<file path="config.mk">
export PLATFORM = ihp-sg13g2
export DESIGN_NAME = p4_arbiter
export DESIGN_NICKNAME = d
export VERILOG_FILES = /design/src/rtl/p4_pkg.sv /design/src/rtl/p4_reg_slice.sv /design/src/rtl/p4_arbiter.sv
export SDC_FILE = /design/constraint.sdc
export NUM_CORES = 1
export LEC_CHECK = 0
export ABC_AREA = 0
export BUFFER_PORTS_ARGS = -buffer_cell sg13g2_buf_4
export CAP_MARGIN = 20
export CORE_ASPECT_RATIO = 0.8
export CORE_UTILIZATION = 28
export CTS_CLUSTER_SIZE = 4
export DETAILED_ROUTE_END_ITERATION = 6
export SLEW_MARGIN = 20
export SYNTH_ARGS = -nofsm -noshare
export SYNTH_HDL_FRONTEND = slang
export SYNTH_SLANG_ARGS = --single-unit
</file>
<file path="constraint.sdc">
create_clock -name clock -period 2.8 [get_ports clock]
set_input_delay 0.42 -clock clock [delete_from_list [all_inputs] [get_ports clock]]
set_output_delay 0.42 -clock clock [all_outputs]
set_load 0.02 [all_outputs]
</file>
<file path="src/rtl/p4_pkg.sv">
// Shared types for the P4 aggregation datapath: packet layout, port count and
// arbiter state encoding.
package p4_pkg;

  localparam int P4_N_IN  = 4;
  localparam int P4_IDX_W = 2;

  typedef struct packed {
    logic [15:0] eth_type;
    logic [31:0] next_idx;
    logic [31:0] bitmap;
    logic [31:0] index;
  } p4_head_t;

  typedef struct packed {
    p4_head_t head;
    logic     is_empty;
  } p4_pkt_t;

  localparam int P4_PKT_W = $bits(p4_pkt_t);

  typedef enum logic {
    ST_IDLE = 1'b0,
    ST_BUSY = 1'b1
  } p4_state_t;

  // A packet carrying payload closes the burst it belongs to.
  function automatic logic is_burst_end(input p4_pkt_t pkt);
    return !pkt.is_empty;
  endfunction

endpackage

</file>
<file path="src/rtl/p4_reg_slice.sv">
// One-entry ready/valid pipeline register. It accepts a new word whenever it is
// empty or being drained in the same cycle, so it sustains full throughput.
module p4_reg_slice #(
  parameter int W = 113
) (
  input  logic         clock,
  input  logic         reset,
  input  logic         in_valid,
  output logic         in_ready,
  input  logic [W-1:0] in_data,
  output logic         out_valid,
  input  logic         out_ready,
  output logic [W-1:0] out_data
);

  assign in_ready = !out_valid || out_ready;

  // Data only moves on a load, which keeps it stable while a stalled word waits.
  always_ff @(posedge clock or posedge reset) begin
    if (reset) begin
      out_valid <= 1'b0;
      out_data  <= '0;
    end else if (in_valid && in_ready) begin
      out_valid <= 1'b1;
      out_data  <= in_data;
    end else if (out_ready) begin
      out_valid <= 1'b0;
    end
  end

endmodule

</file>
<file path="src/rtl/p4_arbiter.sv">
// Index-driven 4:1 packet arbiter: each accepted io_idx selects one input port,
// whose packets are forwarded in order up to and including the first non-empty one.
module p4_arbiter (
  input  logic        clock,
  input  logic        reset,

  input  logic        io_in_0_valid,
  output logic        io_in_0_ready,
  input  logic [15:0] io_in_0_bits_head_eth_type,
  input  logic [31:0] io_in_0_bits_head_next_idx,
  input  logic [31:0] io_in_0_bits_head_bitmap,
  input  logic [31:0] io_in_0_bits_head_index,
  input  logic        io_in_0_bits_is_empty,

  input  logic        io_in_1_valid,
  output logic        io_in_1_ready,
  input  logic [15:0] io_in_1_bits_head_eth_type,
  input  logic [31:0] io_in_1_bits_head_next_idx,
  input  logic [31:0] io_in_1_bits_head_bitmap,
  input  logic [31:0] io_in_1_bits_head_index,
  input  logic        io_in_1_bits_is_empty,

  input  logic        io_in_2_valid,
  output logic        io_in_2_ready,
  input  logic [15:0] io_in_2_bits_head_eth_type,
  input  logic [31:0] io_in_2_bits_head_next_idx,
  input  logic [31:0] io_in_2_bits_head_bitmap,
  input  logic [31:0] io_in_2_bits_head_index,
  input  logic        io_in_2_bits_is_empty,

  input  logic        io_in_3_valid,
  output logic        io_in_3_ready,
  input  logic [15:0] io_in_3_bits_head_eth_type,
  input  logic [31:0] io_in_3_bits_head_next_idx,
  input  logic [31:0] io_in_3_bits_head_bitmap,
  input  logic [31:0] io_in_3_bits_head_index,
  input  logic        io_in_3_bits_is_empty,

  output logic        io_out_valid,
  input  logic        io_out_ready,
  output logic [15:0] io_out_bits_head_eth_type,
  output logic [31:0] io_out_bits_head_next_idx,
  output logic [31:0] io_out_bits_head_bitmap,
  output logic [31:0] io_out_bits_head_index,
  output logic        io_out_bits_is_empty,

  input  logic        io_idx_valid,
  output logic        io_idx_ready,
  input  logic [1:0]  io_idx_bits
);

  import p4_pkg::*;

  p4_state_t            state;
  logic [P4_IDX_W-1:0]  sel;
  logic                 idx_rdy;
  logic [P4_N_IN-1:0]   in_valid;
  logic [P4_N_IN-1:0]   in_ready;
  p4_pkt_t              in_pkt [P4_N_IN];
  p4_pkt_t              sel_pkt;
  p4_pkt_t              out_pkt;
  logic                 busy;
  logic                 sel_valid;
  logic                 slot_free;
  logic                 take;
  logic                 idx_fire;

  assign in_valid = {io_in_3_valid, io_in_2_valid, io_in_1_valid, io_in_0_valid};

  assign in_pkt[0] = {io_in_0_bits_head_eth_type, io_in_0_bits_head_next_idx,
                      io_in_0_bits_head_bitmap, io_in_0_bits_head_index,
                      io_in_0_bits_is_empty};
  assign in_pkt[1] = {io_in_1_bits_head_eth_type, io_in_1_bits_head_next_idx,
                      io_in_1_bits_head_bitmap, io_in_1_bits_head_index,
                      io_in_1_bits_is_empty};
  assign in_pkt[2] = {io_in_2_bits_head_eth_type, io_in_2_bits_head_next_idx,
                      io_in_2_bits_head_bitmap, io_in_2_bits_head_index,
                      io_in_2_bits_is_empty};
  assign in_pkt[3] = {io_in_3_bits_head_eth_type, io_in_3_bits_head_next_idx,
                      io_in_3_bits_head_bitmap, io_in_3_bits_head_index,
                      io_in_3_bits_is_empty};

  assign busy      = (state == ST_BUSY);
  assign sel_pkt   = in_pkt[sel];
  assign sel_valid = busy && in_valid[sel];
  assign take      = sel_valid && slot_free;
  assign idx_fire  = io_idx_valid && idx_rdy;

  // Only the selected port sees ready, and only when the output slot can take a word.
  always_comb begin
    in_ready = '0;
    if (busy && slot_free) begin
      in_ready[sel] = 1'b1;
    end
  end

  assign io_in_0_ready = in_ready[0];
  assign io_in_1_ready = in_ready[1];
  assign io_in_2_ready = in_ready[2];
  assign io_in_3_ready = in_ready[3];
  assign io_idx_ready  = idx_rdy;

  // idx_rdy mirrors IDLE but is held low through reset, so it only rises on the
  // first clock after reset is released.
  always_ff @(posedge clock or posedge reset) begin
    if (reset) begin
      state   <= ST_IDLE;
      sel     <= '0;
      idx_rdy <= 1'b0;
    end else begin
      case (state)
        ST_IDLE: begin
          if (idx_fire) begin
            sel     <= io_idx_bits;
            state   <= ST_BUSY;
            idx_rdy <= 1'b0;
          end else begin
            idx_rdy <= 1'b1;
          end
        end
        ST_BUSY: begin
          if (take && is_burst_end(sel_pkt)) begin
            state   <= ST_IDLE;
            idx_rdy <= 1'b1;
          end
        end
        default: begin
          state   <= ST_IDLE;
          idx_rdy <= 1'b0;
        end
      endcase
    end
  end

  p4_reg_slice #(
    .W (P4_PKT_W)
  ) u_out_slice (
    .clock     (clock),
    .reset     (reset),
    .in_valid  (sel_valid),
    .in_ready  (slot_free),
    .in_data   (sel_pkt),
    .out_valid (io_out_valid),
    .out_ready (io_out_ready),
    .out_data  (out_pkt)
  );

  assign io_out_bits_head_eth_type = out_pkt.head.eth_type;
  assign io_out_bits_head_next_idx = out_pkt.head.next_idx;
  assign io_out_bits_head_bitmap   = out_pkt.head.bitmap;
  assign io_out_bits_head_index    = out_pkt.head.index;
  assign io_out_bits_is_empty      = out_pkt.is_empty;

endmodule

</file>
<file path="ihp-sg13g2_excerpts/config.mk">
# From ihp-sg13g2/config.mk (excerpt)
# The design's config.mk overrides what is set with ?=.
export DONT_USE_CELLS += \
sg13g2_lgcp_1 \
sg13g2_sighold \
sg13g2_slgcp_1 \
sg13g2_dfrbp_2
export CORE_MARGIN ?= 17.5
export PLACE_DENSITY ?= 0.65
export MIN_ROUTING_LAYER    ?= Metal2
export MAX_ROUTING_LAYER    ?= Metal5
</file>
<file path="ihp-sg13g2_excerpts/tech.lef">
# From ihp-sg13g2/lef/sg13g2_tech.lef (excerpt)
LAYER Metal1
  TYPE ROUTING ;
  DIRECTION HORIZONTAL ;
  PITCH 0.42 ;
  WIDTH 0.16 ;
END Metal1
LAYER Metal2
  TYPE ROUTING ;
  DIRECTION VERTICAL ;
  PITCH 0.48 ;
  WIDTH 0.20 ;
END Metal2
LAYER Metal3
  TYPE ROUTING ;
  DIRECTION HORIZONTAL ;
  PITCH 0.42 ;
  WIDTH 0.20 ;
END Metal3
LAYER Metal4
  TYPE ROUTING ;
  DIRECTION VERTICAL ;
  PITCH 0.48 ;
  WIDTH 0.20 ;
END Metal4
LAYER Metal5
  TYPE ROUTING ;
  DIRECTION HORIZONTAL ;
  PITCH 0.42 ;
  WIDTH 0.20 ;
END Metal5
# From ihp-sg13g2/lef/sg13g2_stdcell.lef (excerpt)
SITE CoreSite
  CLASS CORE ;
  SIZE 0.48 BY 3.78 ;
END CoreSite
</file>
<file path="ihp-sg13g2_excerpts/setRC.tcl">
# From ihp-sg13g2/setRC.tcl (excerpt)
# Resistance in kohm and capacitance in pF, per um of wire. Final timing uses extracted values instead.
set_layer_rc -layer Metal2 -resistance 2.53519E-03 -capacitance 1.69121E-04
set_layer_rc -layer Metal3 -resistance 1.54329E-03 -capacitance 1.82832E-04
set_layer_rc -layer Metal4 -resistance 6.31424E-04 -capacitance 1.66454E-04
set_layer_rc -layer Metal5 -resistance 6.84051E-04 -capacitance 8.57431E-05
set_wire_rc -signal -resistance 2.07259E-03 -capacitance 1.73072E-04
set_wire_rc -clock -resistance 2.48603E-03 -capacitance 1.44812E-04
</file>
<file path="ihp-sg13g2_excerpts/cells.lib">
/* Parts of the Liberty data used for synthesis and timing (excerpt, values as in the source). It
   holds, for a selection of cell families, the type with the most instances after synthesis of run
   1. It also covers part of the worst setup path after synthesis of run 1. Delay tables are given
   for some arcs of that path, cut to the rows and columns near its slews and loads. Everything else
   is left out. */
/* ihp-sg13g2/lib/sg13g2_stdcell_typ_1p20V_25C.lib */
library (sg13g2_stdcell_typ_1p20V_25C) {
  delay_model : table_lookup;
  capacitive_load_unit (1,pf);
  leakage_power_unit : "1pW";
  time_unit : "1ns";
  voltage_unit : "1V";
  nom_temperature : 25;
  nom_voltage : 1.2;
  operating_conditions (sg13g2_stdcell_typ_1p20V_25C) {
    process : 1;
    temperature : 25;
    voltage : 1.2;
  }
  lu_table_template (TIMING_DELAY_7x7ds1) {
    variable_1 : input_net_transition;
    variable_2 : total_output_net_capacitance;
  }
  cell (sg13g2_buf_1) {
    area : 7.2576;
    cell_leakage_power : 110.317;
    pin (X) {
      direction : "output";
      function : "A";
      timing () {
        related_pin : "A";
        timing_sense : positive_unate;
        timing_type : combinational;
        cell_rise (TIMING_DELAY_7x7ds1) {
          index_1 ("0.0186, 0.0966");
          index_2 ("0.039, 0.0648, 0.108");
          values ( \
            "0.158891, 0.230819, 0.350969", \
            "0.192875, 0.26469, 0.385024" \
          );
        }
      }
    }
    pin (A) {
      direction : "input";
      capacitance : 0.00226339;
    }
  }
  cell (sg13g2_buf_4) {
    area : 14.5152;
    pin (X) {
      direction : "output";
      function : "A";
      timing () {
        related_pin : "A";
        timing_sense : positive_unate;
        timing_type : combinational;
        cell_rise (TIMING_DELAY_7x7ds1) {
          index_1 ("0.0186, 0.0966");
          index_2 ("0.001, 0.0936, 0.156");
          values ( \
            "0.0708627, 0.146472, 0.190494", \
            "0.112562, 0.189354, 0.233147" \
          );
        }
      }
    }
    pin (A) {
      direction : "input";
      capacitance : 0.00370215;
    }
  }
  cell (sg13g2_buf_8) {
    area : 23.5872;
    pin (X) {
      direction : "output";
      function : "A";
      timing () {
        related_pin : "A";
        timing_sense : positive_unate;
        timing_type : combinational;
        cell_rise (TIMING_DELAY_7x7ds1) {
          index_1 ("0.0186, 0.0966");
          index_2 ("0.001, 0.1872, 0.312");
          values ( \
            "0.0558704, 0.128711, 0.172578", \
            "0.0936785, 0.167695, 0.211413" \
          );
        }
      }
    }
    pin (A) {
      direction : "input";
      capacitance : 0.00856578;
    }
  }
  cell (sg13g2_dfrbpq_1) {
    area : 48.9888;
    cell_leakage_power : 510.516;
    pin (Q) {
      direction : "output";
      function : "IQ";
      timing () {
        related_pin : "CLK";
        timing_sense : non_unate;
        timing_type : rising_edge;
        cell_rise (TIMING_DELAY_7x7ds1) {
          index_1 ("0.0186, 0.0966");
          index_2 ("0.001, 0.0234, 0.039");
          values ( \
            "0.156312, 0.221556, 0.264872", \
            "0.193883, 0.259702, 0.303134" \
          );
        }
      }
    }
    pin (CLK) {
      direction : "input";
      capacitance : 0.00276968;
    }
    pin (D) {
      direction : "input";
      capacitance : 0.00141962;
    }
    pin (RESET_B) {
      direction : "input";
      capacitance : 0.00508666;
    }
    ff (IQ,IQN) {
      clear : "RESET_B'";
      clocked_on : "CLK";
      next_state : "D";
    }
  }
  cell (sg13g2_inv_1) {
    area : 5.4432;
    pin (Y) {
      direction : "output";
      function : "!(A)";
      timing () {
        related_pin : "A";
        timing_sense : negative_unate;
        timing_type : combinational;
        cell_fall (TIMING_DELAY_7x7ds1) {
          index_1 ("0.174, 0.3294");
          index_2 ("0.001, 0.0234, 0.039");
          values ( \
            "0.0504068, 0.151895, 0.196172", \
            "0.0639681, 0.20284, 0.259958" \
          );
        }
      }
    }
    pin (A) {
      direction : "input";
      capacitance : 0.00286745;
    }
  }
  cell (sg13g2_mux2_1) {
    area : 18.144;
    cell_leakage_power : 246.339;
    pin (X) {
      direction : "output";
      function : "(!S*A0)+(S*A1)";
    }
    pin (A0) {
      direction : "input";
      capacitance : 0.00278055;
    }
    pin (A1) {
      direction : "input";
      capacitance : 0.00288461;
    }
    pin (S) {
      direction : "input";
      capacitance : 0.00505031;
    }
  }
  cell (sg13g2_nand2_1) {
    area : 7.2576;
    cell_leakage_power : 81.2456;
    pin (Y) {
      direction : "output";
      function : "!(A*B)";
    }
    pin (A) {
      direction : "input";
      capacitance : 0.00288593;
    }
    pin (B) {
      direction : "input";
      capacitance : 0.00297812;
    }
  }
  cell (sg13g2_nor3_1) {
    area : 9.072;
    pin (Y) {
      direction : "output";
      function : "!(A+B+C)";
      timing () {
        related_pin : "B";
        timing_sense : negative_unate;
        timing_type : combinational;
        cell_rise (TIMING_DELAY_7x7ds1) {
          index_1 ("0.0186, 0.0966");
          index_2 ("0.001, 0.0234");
          values ( \
            "0.0713288, 0.270165", \
            "0.0964829, 0.298894" \
          );
        }
      }
    }
    pin (A) {
      direction : "input";
      capacitance : 0.00301098;
    }
    pin (B) {
      direction : "input";
      capacitance : 0.00302226;
    }
    pin (C) {
      direction : "input";
      capacitance : 0.00289876;
    }
  }
}
</file>
=== Cells and area after synthesis of run 1, for the excerpt's cell types ===
{| class="wikitable"
|+ Cells by type
! library cell !! count !! area of all instances (µm²)
|-
| dfrbpq_1 || 118 || 5780.7
|-
| mux2_1 || 115 || 2086.6
|-
| buf_1 || 12 || 87.1
|-
| buf_4 || 11 || 159.7
|-
| buf_8 || 3 || 70.8
|-
| nand2_1 || 3 || 21.8
|-
| nor3_1 || 2 || 18.1
|-
| inv_1 || 2 || 10.9
|-
| other types (10) || 139 || 4715.6
|-
| all cells || 405 || 12951.2
|}

=== Slew, load and delay along the worst setup path after synthesis of run 1 ===
Ideal clock, no wire load.

* Kind: flip-flop to output port
* Launch clock arrival: 0.0000 ns

{| class="wikitable"
|+ Arcs
! library cell !! arc !! transitions !! input slew (ns) !! fanout !! load capacitance (pF) !! cell delay (ns)
|-
| dfrbpq_1 || CLK->Q || rise->rise || 0.0000 || 1 || 0.0039 || 0.1557
|-
| buf_4 || A->X || rise->rise || 0.0281 || 10 || 0.0325 || 0.1017
|-
| buf_8 || A->X || rise->rise || 0.0493 || 10 || 0.0709 || 0.0983
|-
| buf_1 || A->X || rise->rise || 0.0492 || 10 || 0.0423 || 0.1815
|-
| inv_1 || A->Y || rise->fall || 0.1800 || 2 || 0.0061 || 0.0744
|-
| nor3_1 || B->Y || fall->rise || 0.0534 || 1 || 0.0200 || 0.2525
|}

* Arrival time: 0.8641 ns
* Required time: 2.3800 ns
* Setup slack: 1.5159 ns

==> flow_summary.json, run 1 <==
{
  "leakagePower_nw": 1674,
  "synth_simple_gate_area_share_pct": 0.8686,
  "grt-ovfl-total": 0,
  "core-area_sq_um": 45360,
  "yosysTopAreaCell": "dfrbpq_1",
  "cts_tree": "done",
  "period_share_pct": 67.67,
  "status": "finished with violations",
  "yosys_register_bits": 118,
  "die_h_um": 227.4,
  "cts-buffers-inserted": 49,
  "port_buffers": 580,
  "clkTransAtPathRegs_ns": 0.02,
  "dpl.cell_count": 1025,
  "r2r_cells": 5,
  "vias": 6124,
  "h-tree-depth": 5,
  "switchingPower_mw": 3.136,
  "fin_cells": 1084,
  "antenna_cells": 0,
  "synth_comb_area_leader": "multiplexers",
  "ys.warnings.count": 1,
  "cts_root_buffer": "buf_8",
  "synth_area_per_cell_sq_um": 31.98,
  "p_sw_share_pct": 26.34,
  "hold_violations": 0,
  "placed_area_sq_um": 21380,
  "grt_use_total_pct": 9.307,
  "drive_above_1_share_pct": 58.49,
  "finalClockSkew_ns": 0.004177,
  "synth_xor_area_share_pct": 0,
  "cell_internal_pwr_mw": 8.767,
  "worst_pin_slew_ns": 0.4012,
  "finalSetupViolCount": 0,
  "hpwl_um": 40310,
  "timing.fmax_mhz": 527.7,
  "drt_iter0_drc": 214,
  "pre_cts_slack_ns": 0.8452,
  "die_x_um": 275.5,
  "synth_area_leaders": "dfrbpq_1 (45%), mux4_1 (34%), mux2_1 (16%)",
  "fin_crit_ns": 1.895,
  "rsz0062_at_grt": "false",
  "clkPwrFrac_pct": 20.0,
  "grt_max_degree": 17,
  "relSlewSlack_pct": 84.00,
  "nWellTaps": 0,
  "cts.repair.resized": 0,
  "syn-num-nets": 867,
  "peakVddDrop_mv": 7.046,
  "p_per_area_nw_per_um2": 519.0,
  "drv_fanout": 1,
  "critPathRequiredTime_ns": 3.04,
  "yosys-mux-area-fraction_pct": 49.65,
  "worstSetupPathType": "flop to flop",
  "synth_area_sq_um": 12950,
  "initial_core_util_pct": 28.55,
  "insertion_delay_ns": 0.36,
  "finalSetupTns_ns": 0,
  "wl_per_cell_um": 42.00,
  "p_comb_share_pct": 47.7,
  "worstPathMaxFanout": 8,
  "vias_per_cell": 5.649,
  "slew_violations": 0,
  "timing.rr.start": "sel[1]",
  "r2r_end": "u_out_slice.out_data[72]",
  "ios": 581,
  "synth-compound-area-share_pct": 0.1401,
  "dieArea_sq_um": 62630,
  "failed_checks": "fanout limit",
  "cts.sinks": 118,
  "cp-end-kind": "flop",
  "cp-start-kind": "flop",
  "cp_data_arrival_time_ns": 2.13,
  "num_rows": 50,
  "crit_path_end": "u_out_slice.out_data[72]",
  "wirelength_um": 45530,
  "hold_class": "input pin to flop",
  "first_pass_iters": 4,
  "grt_pass1_wl_um": 63860,
  "final.setup.worst_slack_ns": 0.9051,
  "ys_seq_area_share_pct": 44.63,
  "syn_to_final_growth_pct": 77.11,
  "synthCells": 405,
  "ant_nets": 0,
  "place.gp.congestion": 0.6324,
  "fillCellCount": 2369,
  "seq_power_share_pct": 32.4,
  "clock_path_buffers": 3,
  "antenna_found_initial": 0,
  "cts_hold_buf": 0,
  "maxCapViolations": 0,
  "post-cts-setup-buffer-count": 0,
  "synth.distinct_cells": 18,
  "final_cell_area_sq_um": 22940,
  "rrSetupSlack_ns": 0.91,
  "yosysTopAreaCellShare_pct": 44.63,
  "crit_start": "sel[1]",
  "drc": 0,
  "final_nets": 1538,
  "grt_pass1_vias": 7340
}
[worst max-delay path, cell delays in order (launching register included)]
cell	delay, ns
dfrbpq_1	0.30
buf_1	0.28
buf_1	0.37
buf_1	0.39
mux4_1	0.32
mux2_1	0.12
[per-stage QoR]
stage / utilization (%) / hold WS [ns] / total power [mW]
after CTS: 50.57 / 0.2300 / 12.02
final: 50.57 / 0.2533 / 11.90
after floorplan: - / 0.3101 / 7.702
after global routing: 50.57 / 0.2322 / 12.42
after global placement: 47.13 / 0.3111 / 9.582
after detailed placement: 47.13 / 0.3122 / 9.605
[logic make-up (layout without fill, tap and decap cells)]
logic type,count (synthesis),count (layout)
compound gates,2,2
flops,118,118
mux,229,229
simple gates,13,13
buf+inv,43,722
[cell usage after synthesis (all sizes together)]
cell    instances
and2            1
nor3            2
nor2b           1
nand2           3
mux2          115
mux4          114
nand3           2
nand2b          1
dfrbpq        118
inv             2
nand3b          1
o21ai           2
nor2            2
buf            41
[state kept, by name (all words and copies together), names as in the netlist]
name                   cells
u_out_slice.out_data     113
sel                        2
busy                       1
u_out_slice.out_valid      1
io_idx_ready               1
[layout make-up]
cell class | count | area, sq um | area share (%)
multi-input cells | 244 | 6561 | 28.60
clock buffers | 49 | 1504 | 6.558
clock inverters | 10 | 54.43 | 0.2373
repair buffers | 661 | 9027 | 39.35
flip-flops and latches | 118 | 5781 | 25.20
inverters | 2 | 10.89 | 0.04746
[power by group through the flow]
stage	Combinational, mW	Sequential [mW]	Clock [mW]
after floorplan	3.45	4.25	0
after global placement	5.71	3.87	0
after detailed placement	5.73	3.88	0
after CTS	5.73	3.87	2.41
after global routing	5.99	3.94	2.50
final	5.68	3.85	2.38
[routing by layer]
layer | vias up | track usage (%) | routed length, um
Metal5 | - | 0 | 0
Metal1 | 3242 | - | -
Metal2 | 2852 | 20.88 | 22870
Metal4 | 0 | 0 | 78
Metal3 | 30 | 16.72 | 22580
[cells in the final DEF (no fill, tap or decap), types with 3 or more instances in the layout]
cell        n
dfrbpq_1  118
buf_16     16
buf_1      76
buf_4     582
mux4_1    114
mux2_1    115
nand2_1     3
buf_2       3
inv_1      12
buf_8      33
[worst min path at each step]
| stage | cells after the start | slack [ns] | endpoint | from |
|---|---|---|---|---|
| 3_3_place_gp | 1 | 0.31 | u_out_slice.out_data[94] | u_out_slice.out_data[94] |
| 4_1_cts | 2 | 0.23 | sel[1] | io_idx_bits[1] |
| 5_1_grt | 2 | 0.23 | sel[1] | io_idx_bits[1] |
| 6_report | 2 | 0.25 | sel[1] | io_idx_bits[1] |
| 2_1_floorplan | 2 | 0.31 | busy | busy |
| 3_5_place_dp | 1 | 0.31 | u_out_slice.out_data[101] | u_out_slice.out_data[101] |
Power figures use the tool's default switching activity.
==> run 2: changes to the inputs <==
--- a/config.mk
+++ b/config.mk
@@ -5,7 +5,7 @@
 export SDC_FILE = /design/constraint.sdc
 export NUM_CORES = 1
 export LEC_CHECK = 0
-export ABC_AREA = 0
+export ABC_AREA = 1
 export BUFFER_PORTS_ARGS = -buffer_cell sg13g2_buf_4
 export CAP_MARGIN = 20
 export CORE_ASPECT_RATIO = 0.8
==> constraint.sdc (replaced) <==
create_clock -name clock -period 1.6 [get_ports clock]
set_input_delay 0.24 -clock clock [delete_from_list [all_inputs] [get_ports clock]]
set_output_delay 0.24 -clock clock [all_outputs]
set_load 0.02 [all_outputs]
==> run 2 against run 1 <==
The run still ends with fanout limit unresolved. Sequential power grew 74%. Final area increased by 0.42%. Non-clock buffer count up 77. Largest power group unchanged.
==> flow_summary.json, run 2 <==
{
  "drive_above_1_share_pct": 46.58,
  "maxCapViolations": 0,
  "ys_seq_area_share_pct": 45.42,
  "yosys_register_bits": 118,
  "top_register": "u_out_slice.out_data",
  "cp.buffers_inverters": 2,
  "h-tree-depth": 5,
  "cts.repair.resized": 0,
  "clkTransAtPathRegs_ns": 0.02,
  "synthCells": 802,
  "hold_violations": 0,
  "first_pass_iters": 5,
  "cp_data_arrival_time_ns": 1.13,
  "synth_area_per_cell_sq_um": 15.88,
  "fillCellCount": 2560,
  "cts_root_buffer": "buf_8",
  "yosysTopAreaCellShare_pct": 45.42,
  "multiInputGateArea_sq_um": 5766,
  "drv_fanout": 1,
  "grt_pass1_wl_um": 74350,
  "cts_tree": "done",
  "drt_iter0_drc": 420,
  "regArea_sq_um": 5781,
  "synth_area_leaders": "dfrbpq_1 (45%), a22oi_1 (19%), and2_1 (8.0%)",
  "final_cell_mix": "buf_4 (586), a22oi_1 (224), nor2_1 (120), buf_1 (120), dfrbpq_1 (118)",
  "period_share_pct": 85.52,
  "synth.distinct_cells": 22,
  "cp-start-kind": "flop",
  "grt_max_degree": 17,
  "post-cts-setup-buffer-count": 0,
  "worstHoldEndpoint": "sel[1]",
  "use_metal4_pct": 0.05499,
  "failed_checks": "fanout limit",
  "grt_pass1_vias": 9298,
  "vias_per_cell": 5.653,
  "final_nets": 1976,
  "synth_area_sq_um": 12740,
  "holdPathStages": 3,
  "p_per_area_nw_per_um2": 866.4,
  "slowest_stage": "dfrbpq_1",
  "worstPathMaxFanout": 7,
  "port_buffers": 580,
  "fin_crit_ns": 1.368,
  "leakagePower_nw": 1607,
  "timing.rr.start": "sel[1]",
  "crit_chain": "nor2_1, buf_2, nor2b_1, buf_4",
  "r2r_end": "u_out_slice.out_data[102]",
  "timing.fmax_mhz": 730.8,
  "grt-ovfl-total": 0,
  "grt_use_total_pct": 10.76,
  "finalClockSkew_ns": 0.005950,
  "die_x_um": 273.4,
  "cts.sinks": 118,
  "insertion_delay_ns": 0.36,
  "cts-buffers-inserted": 49,
  "placed_area_sq_um": 21480,
  "final_common_cell": "buf_4",
  "r2r_cells": 7,
  "ys.warnings.count": 1,
  "syn_to_final_growth_pct": 80.87,
  "slew_violations": 0,
  "slowest_delay_ns": 0.25,
  "worstSetupPathType": "flop to output port",
  "core-area_sq_um": 45000,
  "rrSetupSlack_ns": 0.29,
  "num_rows": 50,
  "vias": 8604,
  "dieArea_sq_um": 61730,
  "clock_path_buffers": 3,
  "rsz0062_at_grt": "false",
  "largest_register_ffs": 113,
  "die_h_um": 225.8,
  "crit_family": "buffers and inverters",
  "cp-end-kind": "output port",
  "wl_per_cell_um": 34.33,
  "cts_hold_buf": 0,
  "ant_nets": 0,
  "grtUsagemetal2_pct": 24.55,
  "place.gp.congestion": 0.6404,
  "synth_ff_type": "dfrbpq_1",
  "yosysTopAreaCell": "dfrbpq_1",
  "antenna_found_initial": 0,
  "final_cell_area_sq_um": 23030,
  "top_usage_layer": "Metal2",
  "wirelength_um": 52260,
  "worst_pin_slew_ns": 0.2401,
  "synth_most_common_cell": "a22oi_1",
  "hpwl_um": 45540,
  "hold_class": "input pin to flop",
  "status": "finished with violations",
  "critPathRequiredTime_ns": 1.36,
  "reg.largest.list": "u_out_slice.out_data: 113 flops, sel: 2 flops",
  "finalSetupViolCount": 0,
  "use_metal3_pct": 18.87,
  "antenna_cells": 0,
  "initial_core_util_pct": 28.30,
  "syn-num-nets": 1264,
  "drc": 0,
  "finalSetupTns_ns": 0,
  "hold_start": "io_idx_bits[1]",
  "relSlewSlack_pct": 90.43,
  "peakVddDrop_mv": 16.58,
  "nWellTaps": 0,
  "ios": 581,
  "synth_common_cells": "a22oi_1 (224), nor2_1 (120), dfrbpq_1 (118)"
}
==> run 2: layout make-up <==
| class | count | area share (%) |
|---|---|---|
| clock buffers | 49 | 6.530 |
| clock inverters | 10 | 0.2363 |
| inverters | 10 | 0.3151 |
| multi-input cells | 597 | 25.03 |
| flip-flops and latches | 118 | 25.10 |
| repair buffers | 738 | 42.79 |
==> run 2: report_power, final <==
| group | internal (mW) | switching (mW) |
|---|---|---|
| clock | 2.98 | 1.18 |
| combinational | 4.27 | 4.85 |
| sequential | 6.11 | 0.568 |
| total | 13.4 | 6.60 |
==> run 2: per-layer routing <==
layer,up-vias,part of all wire [%],routed length [um]
Metal1,4471,-,-
Metal2,3998,50,26070
Metal3,130,48,25140
Metal4,5,1.9,1002
Metal5,-,0.092,48
==> run 2: through the flow <==
step	power, mW	setup WS [ns]	util, %	hold slack, ns	std cells
3_5_place_dp	15.87	0.2547	47.73	0.2971	1463
3_3_place_gp	15.76	0.2796	47.73	0.2931	1463
2_1_floorplan	11.90	0.1175	-	0.2866	802
6_report	19.96	0.2317	51.19	0.05959	1522
5_1_grt	21.13	0.1572	51.19	0.03682	1522
4_1_cts	20.10	0.2078	51.19	0.02708	1522
==> run 2: worst max path at each step <==
stage / endpoint / slack [ns] / depth (start not counted) / from
final: io_in_0_ready / 0.23 / 4 / sel[1]
after global routing: io_in_0_ready / 0.16 / 4 / sel[1]
after CTS: io_in_0_ready / 0.21 / 4 / sel[1]
after detailed placement: u_out_slice.out_data[65] / 0.25 / 10 / io_out_ready
after global placement: u_out_slice.out_data[69] / 0.28 / 10 / io_out_ready
after floorplan: busy / 0.12 / 1 / reset
==> run 2: cells by family (layout without fill, tap and decap cells) <==
kind of cell | after synthesis | count (layout) | share of synthesized area [%]
AOI/OAI and AO/OA | 341 | 341 | 28.62
and+or+nand+nor | 256 | 256 | 16.62
DFF | 118 | 118 | 45.42
buffers and inverters | 87 | 807 | 9.338
==> run 2: worst reg2reg max path: stages (launching register included) <==
cell,delay (ns)
dfrbpq_1,0.28
nand2_2,0.12
inv_2,0.15
buf_8,0.15
buf_1,0.16
a22oi_1,0.12
and2_1,0.13
a21oi_1,0.07
==> run 3: changes to the inputs <==
--- a/config.mk
+++ b/config.mk
@@ -12,6 +12,7 @@
 export CORE_UTILIZATION = 28
 export CTS_CLUSTER_SIZE = 4
 export DETAILED_ROUTE_END_ITERATION = 6
+export PLACE_DENSITY = 0.58
 export SLEW_MARGIN = 20
 export SYNTH_ARGS = -nofsm -noshare
 export SYNTH_HDL_FRONTEND = slang
==> run 3 against run 2 <==
The run still ends with fanout limit unresolved. Clock skew rose by 0.0054 ns. Global-route usage rose by 0.11 points. Die area unchanged. Worst setup slack got worse by 0.0097 ns. Hold slack barely moved. First-iteration DRC count grew 18%. Non-clock buffer count fell by 4. Critical path depth unchanged. Flip-flop and latch count stayed put. Critical endpoint unchanged. Highest routed layer is now Metal4.
==> flow_summary.json, run 3 (same netlist as run 2, synthesis figures left out) <==
{
  "cts.sinks": 118,
  "rsz0062_at_grt": "false",
  "crit_path_end": "io_in_0_ready",
  "top_register": "u_out_slice.out_data",
  "leakagePower_nw": 1603,
  "largest_register_ffs": 113,
  "first_pass_iters": 4,
  "cts.repair.resized": 0,
  "syn_to_final_growth_pct": 80.55,
  "wl_metal4_um": 1131,
  "period_share_pct": 86.13,
  "timing.rr.start": "sel[0]",
  "insertion_delay_ns": 0.37,
  "dieArea_sq_um": 61730,
  "core-area_sq_um": 45000,
  "cp-start-kind": "flop",
  "power_mw": 19.91,
  "failed_checks": "fanout limit",
  "hold_class": "input pin to flop",
  "ios": 581,
  "peakVddDrop_mv": 21.13,
  "cts_hold_buf": 0,
  "ant_nets": 0,
  "slew_violations": 0,
  "pre_cts_slack_ns": 0.2555,
  "finalSetupTns_ns": 0,
  "vias": 8617,
  "initial_core_util_pct": 28.30,
  "routed-wl-metal3_um": 24750,
  "worstPathMaxFanout": 7,
  "slowest_stage": "dfrbpq_1",
  "hold_ws_ns": 0.05924,
  "cts-buffers-inserted": 49,
  "cts_root_buffer": "buf_8",
  "port_buffers": 580,
  "metal2_length_um": 26830,
  "place.gp.congestion": 0.6430,
  "final_common_cell": "buf_4",
  "p_per_area_nw_per_um2": 866.0,
  "h-tree-depth": 5,
  "hold_violations": 0,
  "antenna_cells": 0,
  "critical_path_depth": 4,
  "nWellTaps": 0,
  "die_x_um": 273.4,
  "drc": 0,
  "grt-ovfl-total": 0,
  "clock_path_buffers": 3,
  "slowest_delay_ns": 0.25,
  "die_h_um": 225.8,
  "fin_cells": 1518,
  "clkTransAtPathRegs_ns": 0.02,
  "finalClockSkew_ns": 0.01138,
  "wl_per_cell_um": 34.73,
  "critPathRequiredTime_ns": 1.36,
  "post-cts-setup-buffer-count": 0,
  "antenna_found_initial": 0,
  "r2r_end": "u_out_slice.out_data[1]",
  "hpwl_um": 46010,
  "worst_pin_slew_ns": 0.2476,
  "crit_start": "sel[1]",
  "status": "finished with violations",
  "fin_crit_ns": 1.378,
  "r2r_cells": 7,
  "final_nets": 1972,
  "rrSetupSlack_ns": 0.25,
  "crit_chain": "nor2_1, buf_2, nor2b_1, buf_4",
  "grt_use_total_pct": 10.87,
  "grt_pass1_vias": 9494,
  "drt_iter0_drc": 497,
  "grt_max_degree": 17,
  "worstSetupPathType": "flop to output port",
  "drive_above_1_share_pct": 47.23,
  "final_cell_area_sq_um": 22990,
  "finalSetupViolCount": 0,
  "cp.buffers_inverters": 2,
  "grt_pass1_wl_um": 74710,
  "final_core_util_pct": 51.10,
  "timing.fmax_mhz": 725.7,
  "final.setup.worst_slack_ns": 0.2220,
  "final_cell_mix": "buf_4 (584), a22oi_1 (224), nor2_1 (120), dfrbpq_1 (118), and2_1 (112)",
  "drv_fanout": 1,
  "num_rows": 50,
  "crit_family": "buffers and inverters",
  "dpl.cell_count": 1459,
  "cp_data_arrival_time_ns": 1.14,
  "placed_area_sq_um": 21440,
  "vias_per_cell": 5.677,
  "cp-end-kind": "output port",
  "reg.largest.list": "u_out_slice.out_data: 113 flops, sel: 2 flops",
  "maxCapViolations": 0,
  "cts_tree": "done",
  "relSlewSlack_pct": 90.13,
  "wirelength_um": 52720
}
-- run 3: cell type report --
| type | count | area (sq um) |
|---|---|---|
| clock buffer | 49 | 1504 |
| multi-input combinational | 597 | 5766 |
| fill | 2599 | 22000 |
| inverter | 10 | 72.58 |
| timing repair buffer | 734 | 9816 |
| clock inverter | 10 | 54.43 |
| sequential | 118 | 5781 |
-- run 3: metal layers --
metal	vias up	part of all wire (%)	track usage (%)
Metal1	4466	-	-
Metal4	0	2.1	0.2131
Metal3	123	47	18.69
Metal5	-	0	0
Metal2	4028	51	25.09
-- run 3: power breakdown --
part | internal [mW] | switching (mW) | total [mW]
registers | 6.11 | 0.559 | 6.67
clock network | 2.98 | 1.15 | 4.13
logic | 4.24 | 4.88 | 9.11
total | 13.3 | 6.59 | 19.9
-- run 3: worst reg2reg max path, stage delays in order (launching register included) --
cell and delay (ns):
dfrbpq_1 0.28, nand2_2 0.12, inv_2 0.16, buf_2 0.18, buf_1 0.18, a22oi_1 0.11, and2_1 0.12, a21oi_1 0.06
-- run 3: worst min path at each step --
stage | end | start | slack [ns] | cells past startpoint
3_5_place_dp | u_out_slice.out_data[75] | u_out_slice.out_data[75] | 0.30 | 2
6_report | sel[1] | io_idx_bits[1] | 0.06 | 3
5_1_grt | sel[1] | io_idx_bits[1] | 0.03 | 3
2_1_floorplan | io_idx_ready | busy | 0.29 | 2
4_1_cts | sel[1] | io_idx_bits[1] | 0.03 | 3
3_3_place_gp | u_out_slice.out_data[74] | u_out_slice.out_data[74] | 0.29 | 2
